==> src/rtl/ternary_requant.sv <==
`default_nettype none
// ============================================================================
//  Module      : ternary_requant
//  Description : Two-stage requantizer. Shifts a balanced-ternary accumulator
//                down, applies optional ReLU and saturates it to an activation.
//  Revision    : 1.0 - initial release
// ============================================================================
module ternary_requant #(
    parameter int ACC_WIDTH = 27,
    parameter int ACT_WIDTH = 8,
    parameter int CNT_WIDTH = 16
) (
    input  logic                       clk,
    input  logic                       rst,
    input  logic                       in_valid,
    output logic                       in_ready,
    input  logic [ACC_WIDTH-1:0][1:0]  in_acc,
    input  logic [4:0]                 in_shift,
    input  logic                       in_relu,
    output logic                       out_valid,
    input  logic                       out_ready,
    output logic [ACT_WIDTH-1:0][1:0]  out_act,
    output logic                       out_sat,
    input  logic                       cnt_clr,
    output logic [CNT_WIDTH-1:0]       sat_count
);

    localparam logic [1:0] c_T_ZERO = 2'b00;
    localparam logic [1:0] c_T_POS  = 2'b01;
    localparam logic [1:0] c_T_NEG  = 2'b10;
    localparam int         c_K_MAX_INT = ACC_WIDTH - ACT_WIDTH;
    localparam logic [4:0] c_K_MAX = (c_K_MAX_INT > 31) ? 5'd31 : 5'(c_K_MAX_INT);

    logic                       w_s1_adv;
    logic                       w_out_xfer;
    logic [4:0]                 w_k;
    logic [ACC_WIDTH-1:0][1:0]  w_clean;
    logic [ACC_WIDTH-1:0][1:0]  w_shifted;
    logic [1:0]                 w_hi_sign;
    logic [1:0]                 w_all_sign;
    logic [ACT_WIDTH-1:0][1:0]  w_act;
    logic                       w_sat;

    logic                       r_s1_valid;
    logic [ACC_WIDTH-1:0][1:0]  r_s1_trits;
    logic                       r_s1_relu;
    logic                       r_s2_valid;
    logic [ACT_WIDTH-1:0][1:0]  r_out_act;
    logic                       r_out_sat;
    logic [CNT_WIDTH-1:0]       r_sat_count;

    assign w_s1_adv   = !r_s2_valid || out_ready;
    assign in_ready   = !r_s1_valid || w_s1_adv;
    assign w_out_xfer = r_s2_valid && out_ready;

    // The unused trit code 2'b11 is folded to zero before anything else sees it
    for (genvar i = 0; i < ACC_WIDTH; i++) begin : g_clean
        assign w_clean[i] = (in_acc[i] == 2'b11) ? c_T_ZERO : in_acc[i];
    end

    // Dropping low trits of a balanced-ternary number is round-to-nearest
    assign w_k       = (in_shift > c_K_MAX) ? c_K_MAX : in_shift;
    assign w_shifted = w_clean >> {w_k, 1'b0};

    // The sign of a balanced-ternary number is the sign of its top nonzero trit.
    // Any nonzero trit above the activation width means the value is out of range.
    always_comb begin
        w_hi_sign  = c_T_ZERO;
        w_all_sign = c_T_ZERO;
        for (int i = 0; i < ACC_WIDTH; i++) begin
            if (r_s1_trits[i] != c_T_ZERO) begin
                w_all_sign = r_s1_trits[i];
                if (i >= ACT_WIDTH) begin
                    w_hi_sign = r_s1_trits[i];
                end
            end
        end

        w_act = r_s1_trits[ACT_WIDTH-1:0];
        w_sat = 1'b0;
        if (r_s1_relu && (w_all_sign == c_T_NEG)) begin
            w_act = '0;
        end else if (w_hi_sign == c_T_POS) begin
            w_act = {ACT_WIDTH{c_T_POS}};
            w_sat = 1'b1;
        end else if (w_hi_sign == c_T_NEG) begin
            w_act = {ACT_WIDTH{c_T_NEG}};
            w_sat = 1'b1;
        end
    end

    always_ff @(posedge clk) begin
        if (rst) begin
            r_s1_valid <= 1'b0;
            r_s1_trits <= '0;
            r_s1_relu  <= 1'b0;
        end else if (in_ready) begin
            r_s1_valid <= in_valid;
            if (in_valid) begin
                r_s1_trits <= w_shifted;
                r_s1_relu  <= in_relu;
            end
        end
    end

    always_ff @(posedge clk) begin
        if (rst) begin
            r_s2_valid <= 1'b0;
            r_out_act  <= '0;
            r_out_sat  <= 1'b0;
        end else if (w_s1_adv) begin
            r_s2_valid <= r_s1_valid;
            if (r_s1_valid) begin
                r_out_act <= w_act;
                r_out_sat <= w_sat;
            end
        end
    end

    always_ff @(posedge clk) begin
        if (rst || cnt_clr) begin
            r_sat_count <= '0;
        end else if (w_out_xfer && r_out_sat && (r_sat_count != {CNT_WIDTH{1'b1}})) begin
            r_sat_count <= r_sat_count + 1'b1;
        end
    end

    assign out_valid = r_s2_valid;
    assign out_act   = r_out_act;
    assign out_sat   = r_out_sat;
    assign sat_count = r_sat_count;

endmodule
`default_nettype wire
==> config.mk <==
export PLATFORM = ihp-sg13g2
export DESIGN_NAME = ternary_requant
export DESIGN_NICKNAME = d
export VERILOG_FILES = /design/src/rtl/ternary_requant.sv
export SDC_FILE = /design/constraint.sdc
export NUM_CORES = 1
export LEC_CHECK = 0
export ABC_AREA = 1
export BUFFER_PORTS_ARGS = -buffer_cell sg13g2_buf_2
export CAP_MARGIN = 5
export CORE_AREA = 35 35 206 209
export DETAILED_ROUTE_END_ITERATION = 7
export DIE_AREA = 0 0 241 244
export GPL_ROUTABILITY_DRIVEN = 0
export PLACE_DENSITY = 0.73
export SLEW_MARGIN = 5
export SYNTH_ARGS = -nofsm -noshare
export SYNTH_HDL_FRONTEND = slang
export SYNTH_SLANG_ARGS = --single-unit
==> constraint.sdc <==
create_clock -name clk -period 2.2 [get_ports clk]
set_clock_uncertainty 0.15 [all_clocks]
set_input_delay 0.11 -clock clk [delete_from_list [all_inputs] [get_ports clk]]
set_output_delay 0.11 -clock clk [all_outputs]
set_load 0.01 [all_outputs]
# Word level (Yosys, flattened, before mapping)
# Cells that the tools add are included.
[classes]
n_addsub = 1
n_mul = 0
div_mod_pow = 0
n_lt_le_gt_ge = 1
eq_ne = 31
shift = 1
muxes = 80
bitwise = 0
reduce_logical = 38
[ops]
columns = ["operator", "n"]
rows = [
  ["$mux 2", 73],
  ["$eq 2x2->1 const B", 29],
  ["$reduce_bool 2->1", 27],
  ["$shr 54x6->54", 1],
  ["$mux 16", 3],
  ["$add 16x1->16 const B", 1],
  ["$ne 16x16->1 const B", 1],
  ["$gt 5x5->1 const B", 1],
  ["$mux 5", 1],
  ["$logic_and 1x1->1", 4],
  ["$reduce_and 2->1", 2],
  ["$logic_or 1x1->1", 3],
  ["$mux 1", 3],
  ["$eq 2x1->1 const B", 1],
  ["$logic_not 1->1", 2],
]
[totals]
register_bits = 90
latch_bits = 0
ramBits = 0
rom_bits = 0
in_bits = 65
out_inout_bits = 35
n_memories = 0

# Depth between registers and ports, before layout
# Gate-level depths: netlist (run 1).
[logic_depth]
word_depth = 31
depth_mapped = 41
depth_no_buf = 40

# Least setup slack after synthesis (run 1)
# OpenSTA, ideal clock, no wires.
[synth_timing]
kind = "register to register"
startpoint = "reg r_s1_trits[2] (netlist name)"
endpoint = "reg r_out_sat (netlist: out_sat)"
arrival_time_ns = 1.939
required_ns = 1.929
slack_ns = -0.009
stages_incl_launch_ff = 42
path_buffers = 1
path_cell_list = "dfrbpq_1 > inv_4 > nand2_1 > nand2_2 > nand2_2 > nand2_2 > nand2_1 > nand2_2 > nand2_2 > nand2_2 > nand2_1 > nand2_2 > nand2_2 > nand2_2 > nand2_1 > nand2_2 > nand2_2 > nand2_1 > [6 not listed] > nand2_1 > nand2_2 > nand2_2 > nand2_2 > nand2_1 > nand2_2 > nand2_2 > nand2_2 > nand2_1 > nand2_2 > nand2_2 > nand2_2 > nand2_1 > nand2_2 > nand2_2 > buf_8 > nand2_2 > a21oi_2"
[synth_via]
elab_chain_len = 30
[synth_lines]
columns = ["element", "line", "rtl"]
rows = [
  ["start: declaration", "45", "logic [ACC_WIDTH-1:0][1:0] r_s1_trits;"],
  ["start signal: assignment", "100", "r_s1_trits <= w_shifted;"],
  ["$reduce_bool 2->1", "71", "if (r_s1_trits[i] != c_T_ZERO) begin"],
  ["$mux 2 (*) (26 in series)", "71", ""],
  ["$eq 2x2->1 (*)", "81", "if (r_s1_relu && (w_all_sign == c_T_NEG)) begin"],
  ["$logic_and 1x1->1 (*)", "81", ""],
  ["$mux 1 (*)", "81", ""],
  ["end signal: assignment", "115", "r_out_sat <= w_sat;"],
  ["end: declaration", "49", "logic r_out_sat;"],
]
# Every way passes the cells marked *; elsewhere a longest branch is shown, timed or not.
# A chain may end at the register's enable or synchronous reset.

# Worst setup path in the final report (run 1)
[layout_timing]
startpoint = "reg r_s1_trits[22] (netlist name)"
endpoint = "reg r_out_act (netlist bit out_act[1])"
[layout_via]
elab_chain_len = 21
elab_cells_between_ends = 40
classes_between = "3 x eq/ne; 35 x mux; 2 x reduce/logical"
[layout_lines]
columns = ["element", "line", "rtl"]
rows = [
  ["$reduce_bool 2->1", "71", ""],
  ["$mux 2 (16 in series)", "71", ""],
  ["$eq 2x2->1", "86", "end else if (w_hi_sign == c_T_NEG) begin"],
  ["$mux 16", "86", ""],
  ["$mux 16", "83", "end else if (w_hi_sign == c_T_POS) begin"],
  ["$mux 16 (*)", "81", ""],
  ["end signal: assignment", "114", "r_out_act <= w_act;"],
  ["end: declaration", "48", "logic [ACT_WIDTH-1:0][1:0] r_out_act;"],
]
# Marks and branches as above.

==> impl_metrics.env, run 1 <==
export IMPL_critPathLaunchType="flip-flop"
export IMPL_syn_avg_cell_area_um2=12.0
export IMPL_crit_top_cell="o21ai_1"
export IMPL_p_per_area_nw_per_um2=306
export IMPL_slew_violations=0
export IMPL_rows=45
export IMPL_path_delay_family="compound AO/OA/AOI/OAI gates"
export IMPL_cts_path_max_buffers=2
export IMPL_clk_latency_ps=300
export IMPL_drc=0
export IMPL_synth_xor_area_share_pct=0
export IMPL_synth_comb_area_leader="simple AND/OR/NAND/NOR gates"
export IMPL_cp_max_fo=8
export IMPL_max_slew_margin_pct=87.0
export IMPL_die_area_um2=58800
export IMPL_antenna_found_initial=0
export IMPL_fillCellCount=1719
export IMPL_hp_start="rst"
export IMPL_worstReg2RegStart="r_s1_trits[22]$_SDFFE_PP0P_"
export IMPL_tapCellCount=0
export IMPL_critPathCaptureType="flip-flop"
export IMPL_yosysWarnings=1
export IMPL_slowest_delay_ps=210
export IMPL_irDropWorstVdd_mv=3.57
export IMPL_yosysSeqAreaShare_pct=34.0
export IMPL_via_per_inst=5.54
export IMPL_metal2_length_um=15100
export IMPL_r2r_end="out_act[1]$_SDFFE_PP0P_"
export IMPL_p_leak_nw=867
export IMPL_hold_slack_ps=18.2
export IMPL_ys_flop_type="dfrbpq_1"
export IMPL_syn_area_um2=13000
export IMPL_clk_pin_slew_ps=30
export IMPL_power_total_mw=5.01
export IMPL_setup_violations=17
export IMPL_cp_arrival_ps=2410
export IMPL_cts_sinks=90
export IMPL_regArea_um2=4430
export IMPL_synthSimpleGateAreaFrac_pct=31.6
export IMPL_grt_pass1_vias=7729
export IMPL_die_y_um=244
export IMPL_hold_class="in -> reg"
export IMPL_wl_metal3_um=15000
export IMPL_grt_max_degree=17
export IMPL_period_share_pct=109
export IMPL_worst_r2r_cell_count=24
export IMPL_setup_ws_ps=-193
export IMPL_layout_common_cells="nand2_1, buf_1, inv_1"
export IMPL_ant_nets=0
export IMPL_worstMarginPinSlew_ps=326
export IMPL_drive_gt1_share_pct=18.9
export IMPL_status="finished with violations"
export IMPL_io_buffer_count=99
export IMPL_slowest_stage="dfrbpq_2"
export IMPL_design_area_um2=16400
export IMPL_holdPathStages=4
export IMPL_cts_tree="built"
export IMPL_wirelength_um=31400
export IMPL_drv_fanout=1
export IMPL_rrSetupSlack_ps=-190
export IMPL_synth_mux_area_share_pct=1.96
export IMPL_track_usage_pct=6.96
export IMPL_path_class="reg -> reg"
export IMPL_hold_viol=0
export IMPL_grt_overflow_total=0
export IMPL_dr_pass1_iters=5
export IMPL_max_cap_violations=0
export IMPL_fmax_mhz=418
export IMPL_violations="fanout limit, setup timing"
export IMPL_post_dp_hpwl_um=25900
export IMPL_syn2layout_area_growth_pct=26.2
export IMPL_route_metal4_wl_um=1330
export IMPL_synth_seq_cells=90
export IMPL_multi_input_area_um2=7400
export IMPL_core_area_um2=29100
export IMPL_fp_dieW_um=241
export IMPL_top_layer_used="Metal5"
export IMPL_start_util_pct=44.6
export IMPL_period_minus_slack_ps=2390
export IMPL_final_nets=1463
export IMPL_critPathRequiredTime_ps=2220
export IMPL_pin_count=100
export IMPL_crit_chain="nor2_2 -> buf_2 -> a21oi_2 -> o21ai_1 -> a21oi_1 -> nand2b_1 -> a21oi_2 -> o21ai_1 -> a21oi_1 -> o21ai_1 -> a21oi_1 -> o21ai_1 -> a21oi_1 -> o21ai_1 -> a21o_1 -> nand2_2 -> nand2_2 -> nand3_1 -> buf_8 -> nand2_2 -> buf_8 -> nor2_2 -> nand2_2 -> a21oi_2"
export IMPL_synth_compound_area_share_pct=22.5
export IMPL_initialDrtViolationCount=498
export IMPL_crit_buf_inv=3
export IMPL_synthCells=1083
export IMPL_cts_buffers=17
export IMPL_grt_pass1_wl_um=48100
export IMPL_num_vias=7814
export IMPL_ctsHtreeMaxLevel=4
export IMPL_routedWlPerCell_um=22.3
export IMPL_num_antenna_cells=0
export IMPL_clockRootBuffer="buf_8"
export IMPL_min_to="r_s1_relu$_SDFFE_PP0P_"
export IMPL_place_area_um2=15100
export IMPL_grt_setup_unrepaired="yes"
export IMPL_yosysUniqueCellTypes=30
routing by layer:
layer   vias to the layer above  global-route usage, %
Metal5                        -                      0
Metal4                        2                 0.0370
Metal3                      216                   12.0
Metal2                     3443                   16.2
Metal1                     4153                      -
sequential cells by signal, summed over array words and instances, names as in the netlist:
| name | count |
|---|---|
| r_s1_trits | 54 |
| out_act | 16 |
| sat_count | 16 |
| out_sat | 1 |
| out_valid | 1 |
| r_s1_relu | 1 |
| r_s1_valid | 1 |
logic make-up after synthesis:
family / count (synthesis)
AOI/OAI and AO/OA: 297
buffers and inverters: 189
DFF: 90
muxes: 14
other: 1
and+or+nand+nor: 492
worst min-delay path: cells and delay by family:
family	cells	cell delay, ps
compound gates	2	100
buf+inv	2	220
synthesized netlist by cell type, drive strengths merged (18+ instances only):
library cell    n  share of area, %
buf            62               4.4
a22oi          22               1.8
nand2b         49               3.5
nand2         230                15
nand3          19               1.3
nor3           24               1.7
nor2          134               7.8
o21ai         121               8.5
a21oi         129               9.5
dfrbpq         90                34
inv           127               5.5
a221oi         18               2.0
nor2b          29               2.0
stage by stage:
step	setup WS (ps)	cells	utilization [%]	setup TNS (ps)
detailed placement	-181	1360	52.0	-2410
global placement	-123	1358	52.0	-1730
floorplan	2.14	1172	-	0
CTS	-111	1402	55.7	-1430
finish	-193	1411	56.3	-2800
global route	-351	1411	56.3	-5880
cell type report:
cell class | instances | share of cell area [%]
Timing Repair Buffer | 269 | 14.1
Inverter | 127 | 4.42
Multi-Input combinational cell | 803 | 45.2
Sequential cell | 90 | 27.0
Clock buffer | 26 | 4.98
Tie cell | 90 | 3.99
Clock inverter | 6 | 0.200
worst max-delay path by stage:
stage	depth (start not counted)	to	slack (ps)	startpoint
floorplan	40	out_sat$_SDFFE_PP0P_	2	r_s1_trits[3]$_SDFFE_PP0P_
global placement	24	out_act[11]$_SDFFE_PP0P_	-120	r_s1_trits[22]$_SDFFE_PP0P_
detailed placement	31	out_act[2]$_SDFFE_PP0P_	-180	r_s1_trits[22]$_SDFFE_PP0P_
CTS	24	out_act[15]$_SDFFE_PP0P_	-110	r_s1_trits[22]$_SDFFE_PP0P_
global route	24	out_act[4]$_SDFFE_PP0P_	-350	r_s1_trits[22]$_SDFFE_PP0P_
finish	24	out_act[1]$_SDFFE_PP0P_	-190	r_s1_trits[22]$_SDFFE_PP0P_
where the power goes:
group	internal (mW)	switching, mW	total (mW)
sequential	2.32	0.0307	2.35
clock	1.14	0.517	1.66
combinational	0.404	0.599	1.00
total	3.86	1.15	5.01
what timing repair did:
item | 4_1_cts | 5_1_grt
pin swaps | 14 | 29
setup endpoints to repair | 17 | 31
resized for setup | 22 | 24
endpoints found under the hold margin | 14 | 0
gates cloned | 0 | 0
hold buffers | 6 | 0
setup buffers | 4 | 10
Note: power is estimated with default switching activity, not from simulation.
==> inputs of run 2 (changes only) <==
--- a/config.mk
+++ b/config.mk
@@ -12,6 +12,7 @@
 export DETAILED_ROUTE_END_ITERATION = 7
 export DIE_AREA = 0 0 241 244
 export GPL_ROUTABILITY_DRIVEN = 0
+export HOLD_SLACK_MARGIN = 0.05
 export PLACE_DENSITY = 0.73
 export SLEW_MARGIN = 5
 export SYNTH_ARGS = -nofsm -noshare
==> impl_metrics.env, run 2 (synthesis gave the netlist of run 1 again) <==
export IMPL_pin_count=100
export IMPL_grt_pass1_wl_um=48400
export IMPL_crit_buf_inv=3
export IMPL_die_y_um=244
export IMPL_start_util_pct=44.6
export IMPL_num_vias=7861
export IMPL_gr_max_usage_layer="Metal2"
export IMPL_clockRootBuffer="buf_8"
export IMPL_p_sw_mw=1.15
export IMPL_drive_gt1_share_pct=18.3
export IMPL_critPathLaunchType="flip-flop"
export IMPL_worstMarginPinSlew_ps=330
export IMPL_rows=45
export IMPL_period_minus_slack_ps=2390
export IMPL_layout_common_cells="buf_1, nand2_1, inv_1"
export IMPL_final_common_cell="buf_1"
export IMPL_startpoint="r_s1_trits[19]$_SDFFE_PP0P_"
export IMPL_p_per_area_nw_per_um2=305
export IMPL_min_to="r_s1_trits[3]$_SDFFE_PP0P_"
export IMPL_routedWlPerCell_um=22.3
export IMPL_metal2_length_um=15300
export IMPL_holdPathStages=5
export IMPL_clockPowerShare_pct=33.2
export IMPL_rrSetupSlack_ps=-190
export IMPL_p_leak_nw=862
export IMPL_wl_metal3_um=14900
export IMPL_path_delay_family="simple AND/OR/NAND/NOR gates"
export IMPL_top_register="r_s1_trits"
export IMPL_setup_ws_ps=-192
export IMPL_hold_viol=0
export IMPL_irDropWorstVdd_mv=3.56
export IMPL_cp_max_fo=8
export IMPL_num_antenna_cells=0
export IMPL_initialDrtViolationCount=488
export IMPL_r2r_end="out_act[1]$_SDFFE_PP0P_"
export IMPL_clk_latency_ps=300
export IMPL_cp_arrival_ps=2400
export IMPL_crit_top_cell="nand2_2"
export IMPL_fmax_mhz=418
export IMPL_via_per_inst=5.55
export IMPL_worstReg2RegStart="r_s1_trits[19]$_SDFFE_PP0P_"
export IMPL_hp_start="in_shift[2]"
export IMPL_hold_class="in -> reg"
export IMPL_tapCellCount=0
export IMPL_wirelength_um=31600
export IMPL_drv_fanout=1
export IMPL_period_share_pct=109
export IMPL_grt_setup_unrepaired="yes"
export IMPL_core_area_um2=29100
export IMPL_tns_ps=-2580
export IMPL_status="finished with violations"
export IMPL_post_dp_hpwl_um=25900
export IMPL_p_int_mw=3.86
export IMPL_worst_r2r_cell_count=32
export IMPL_cts_buffers=17
export IMPL_design_area_um2=16400
export IMPL_swShare_pct=22.9
export IMPL_path_class="reg -> reg"
export IMPL_drc=0
export IMPL_post_place_ws_ps=-181
export IMPL_grt_pass1_vias=7762
export IMPL_grt_max_degree=17
export IMPL_dr_pass1_iters=7
export IMPL_largest_reg_flops=54
export IMPL_power_total_mw=5.01
export IMPL_max_slew_margin_pct=86.8
export IMPL_violations="fanout limit, setup timing"
export IMPL_power_frac_seq_pct=46.9
export IMPL_grt_use_metal3_pct=12.1
export IMPL_grt_overflow_total=0
export IMPL_clk_pin_slew_ps=30
export IMPL_max_cap_violations=0
export IMPL_ant_nets=0
export IMPL_cts_sinks=90
export IMPL_metal2_usage_pct=16.4
export IMPL_cts_path_max_buffers=2
export IMPL_io_buffer_count=99
export IMPL_place_area_um2=15100
export IMPL_critPathCaptureType="flip-flop"
export IMPL_setup_violations=17
export IMPL_critPathRequiredTime_ps=2210
export IMPL_route_metal4_wl_um=1280
export IMPL_slew_violations=0
export IMPL_slowest_delay_ps=240
export IMPL_die_area_um2=58800
export IMPL_final_nets=1468
export IMPL_cts_tree="built"
export IMPL_antenna_found_initial=0
export IMPL_metal4_usage_pct=0.0370
export IMPL_slowest_stage="a221oi_1"
export IMPL_ctsHtreeMaxLevel=4
export IMPL_fp_dieW_um=241
export IMPL_track_usage_pct=7.02
export IMPL_syn2layout_area_growth_pct=26.6
export IMPL_combPwrFrac_pct=19.9
==> run 2: cell count changes in the layout (fill, tap and decap cells not counted), moves of 2 or more <==
| cell | before | now |
|---|---|---|
| nor2_1 | 111 | 115 |
| dlygate4sd3_1 | 6 | 13 |
| buf_2 | 107 | 105 |
| nor2_2 | 23 | 19 |
==> run 2: routing by layer <==
metal   share of wire [%]  vias up
Metal2                 49     3470
Metal3                 47      223
Metal1                  -     4161
Metal4                4.1        7
Metal5               0.13        -
==> run 2: final cells by class <==
type                            instances  area (um^2)
Clock buffer                           26          815
Clock inverter                          6         32.7
Sequential cell                        90         4430
Tie cell                               90          653
Fill cell                            1723        12600
Timing Repair Buffer                  274         2400
Inverter                              127          717
Multi-Input combinational cell        803         7380
==> run 2: timing repair <==
action	CTS	global route
gates resized for setup	22	18
setup endpoints to repair	17	32
hold buffers	13	0
pin swaps	14	19
setup buffers	4	7
endpoints found under the hold margin	30	0
==> run 2: worst max path at each step <==
stage,cells past startpoint,end
after floorplan,40,out_sat$_SDFFE_PP0P_
after global placement,24,out_act[11]$_SDFFE_PP0P_
after detailed placement,31,out_act[2]$_SDFFE_PP0P_
after CTS,24,out_act[15]$_SDFFE_PP0P_
after global routing,24,out_act[12]$_SDFFE_PP0P_
final,32,out_act[1]$_SDFFE_PP0P_
==> run 2: tightest hold or removal path, cell delays in order <==
cell      delay (ps)
buf_2             80
a221oi_1          80
nor3_1            50
nor2_1            60
a221oi_1          90
==> run 2: power by group through the flow <==
stage	logic (mW)	clock network [mW]	registers (mW)
final	0.996	1.66	2.35
after global routing	1.10	1.75	2.35
after CTS	0.969	1.68	2.35
after detailed placement	0.932	0	2.36
after global placement	0.918	0	2.36
after floorplan	0.641	0	2.36
==> run 2: stage by stage <==
step / hold WS (ps) / instances / util, %
after global placement: 136 / 1358 / 52.0
final: 79.5 / 1416 / 56.5
after floorplan: 80.8 / 1172 / -
after global routing: 94.8 / 1416 / 56.5
after detailed placement: 143 / 1360 / 52.0
after CTS: 69.6 / 1409 / 56.1
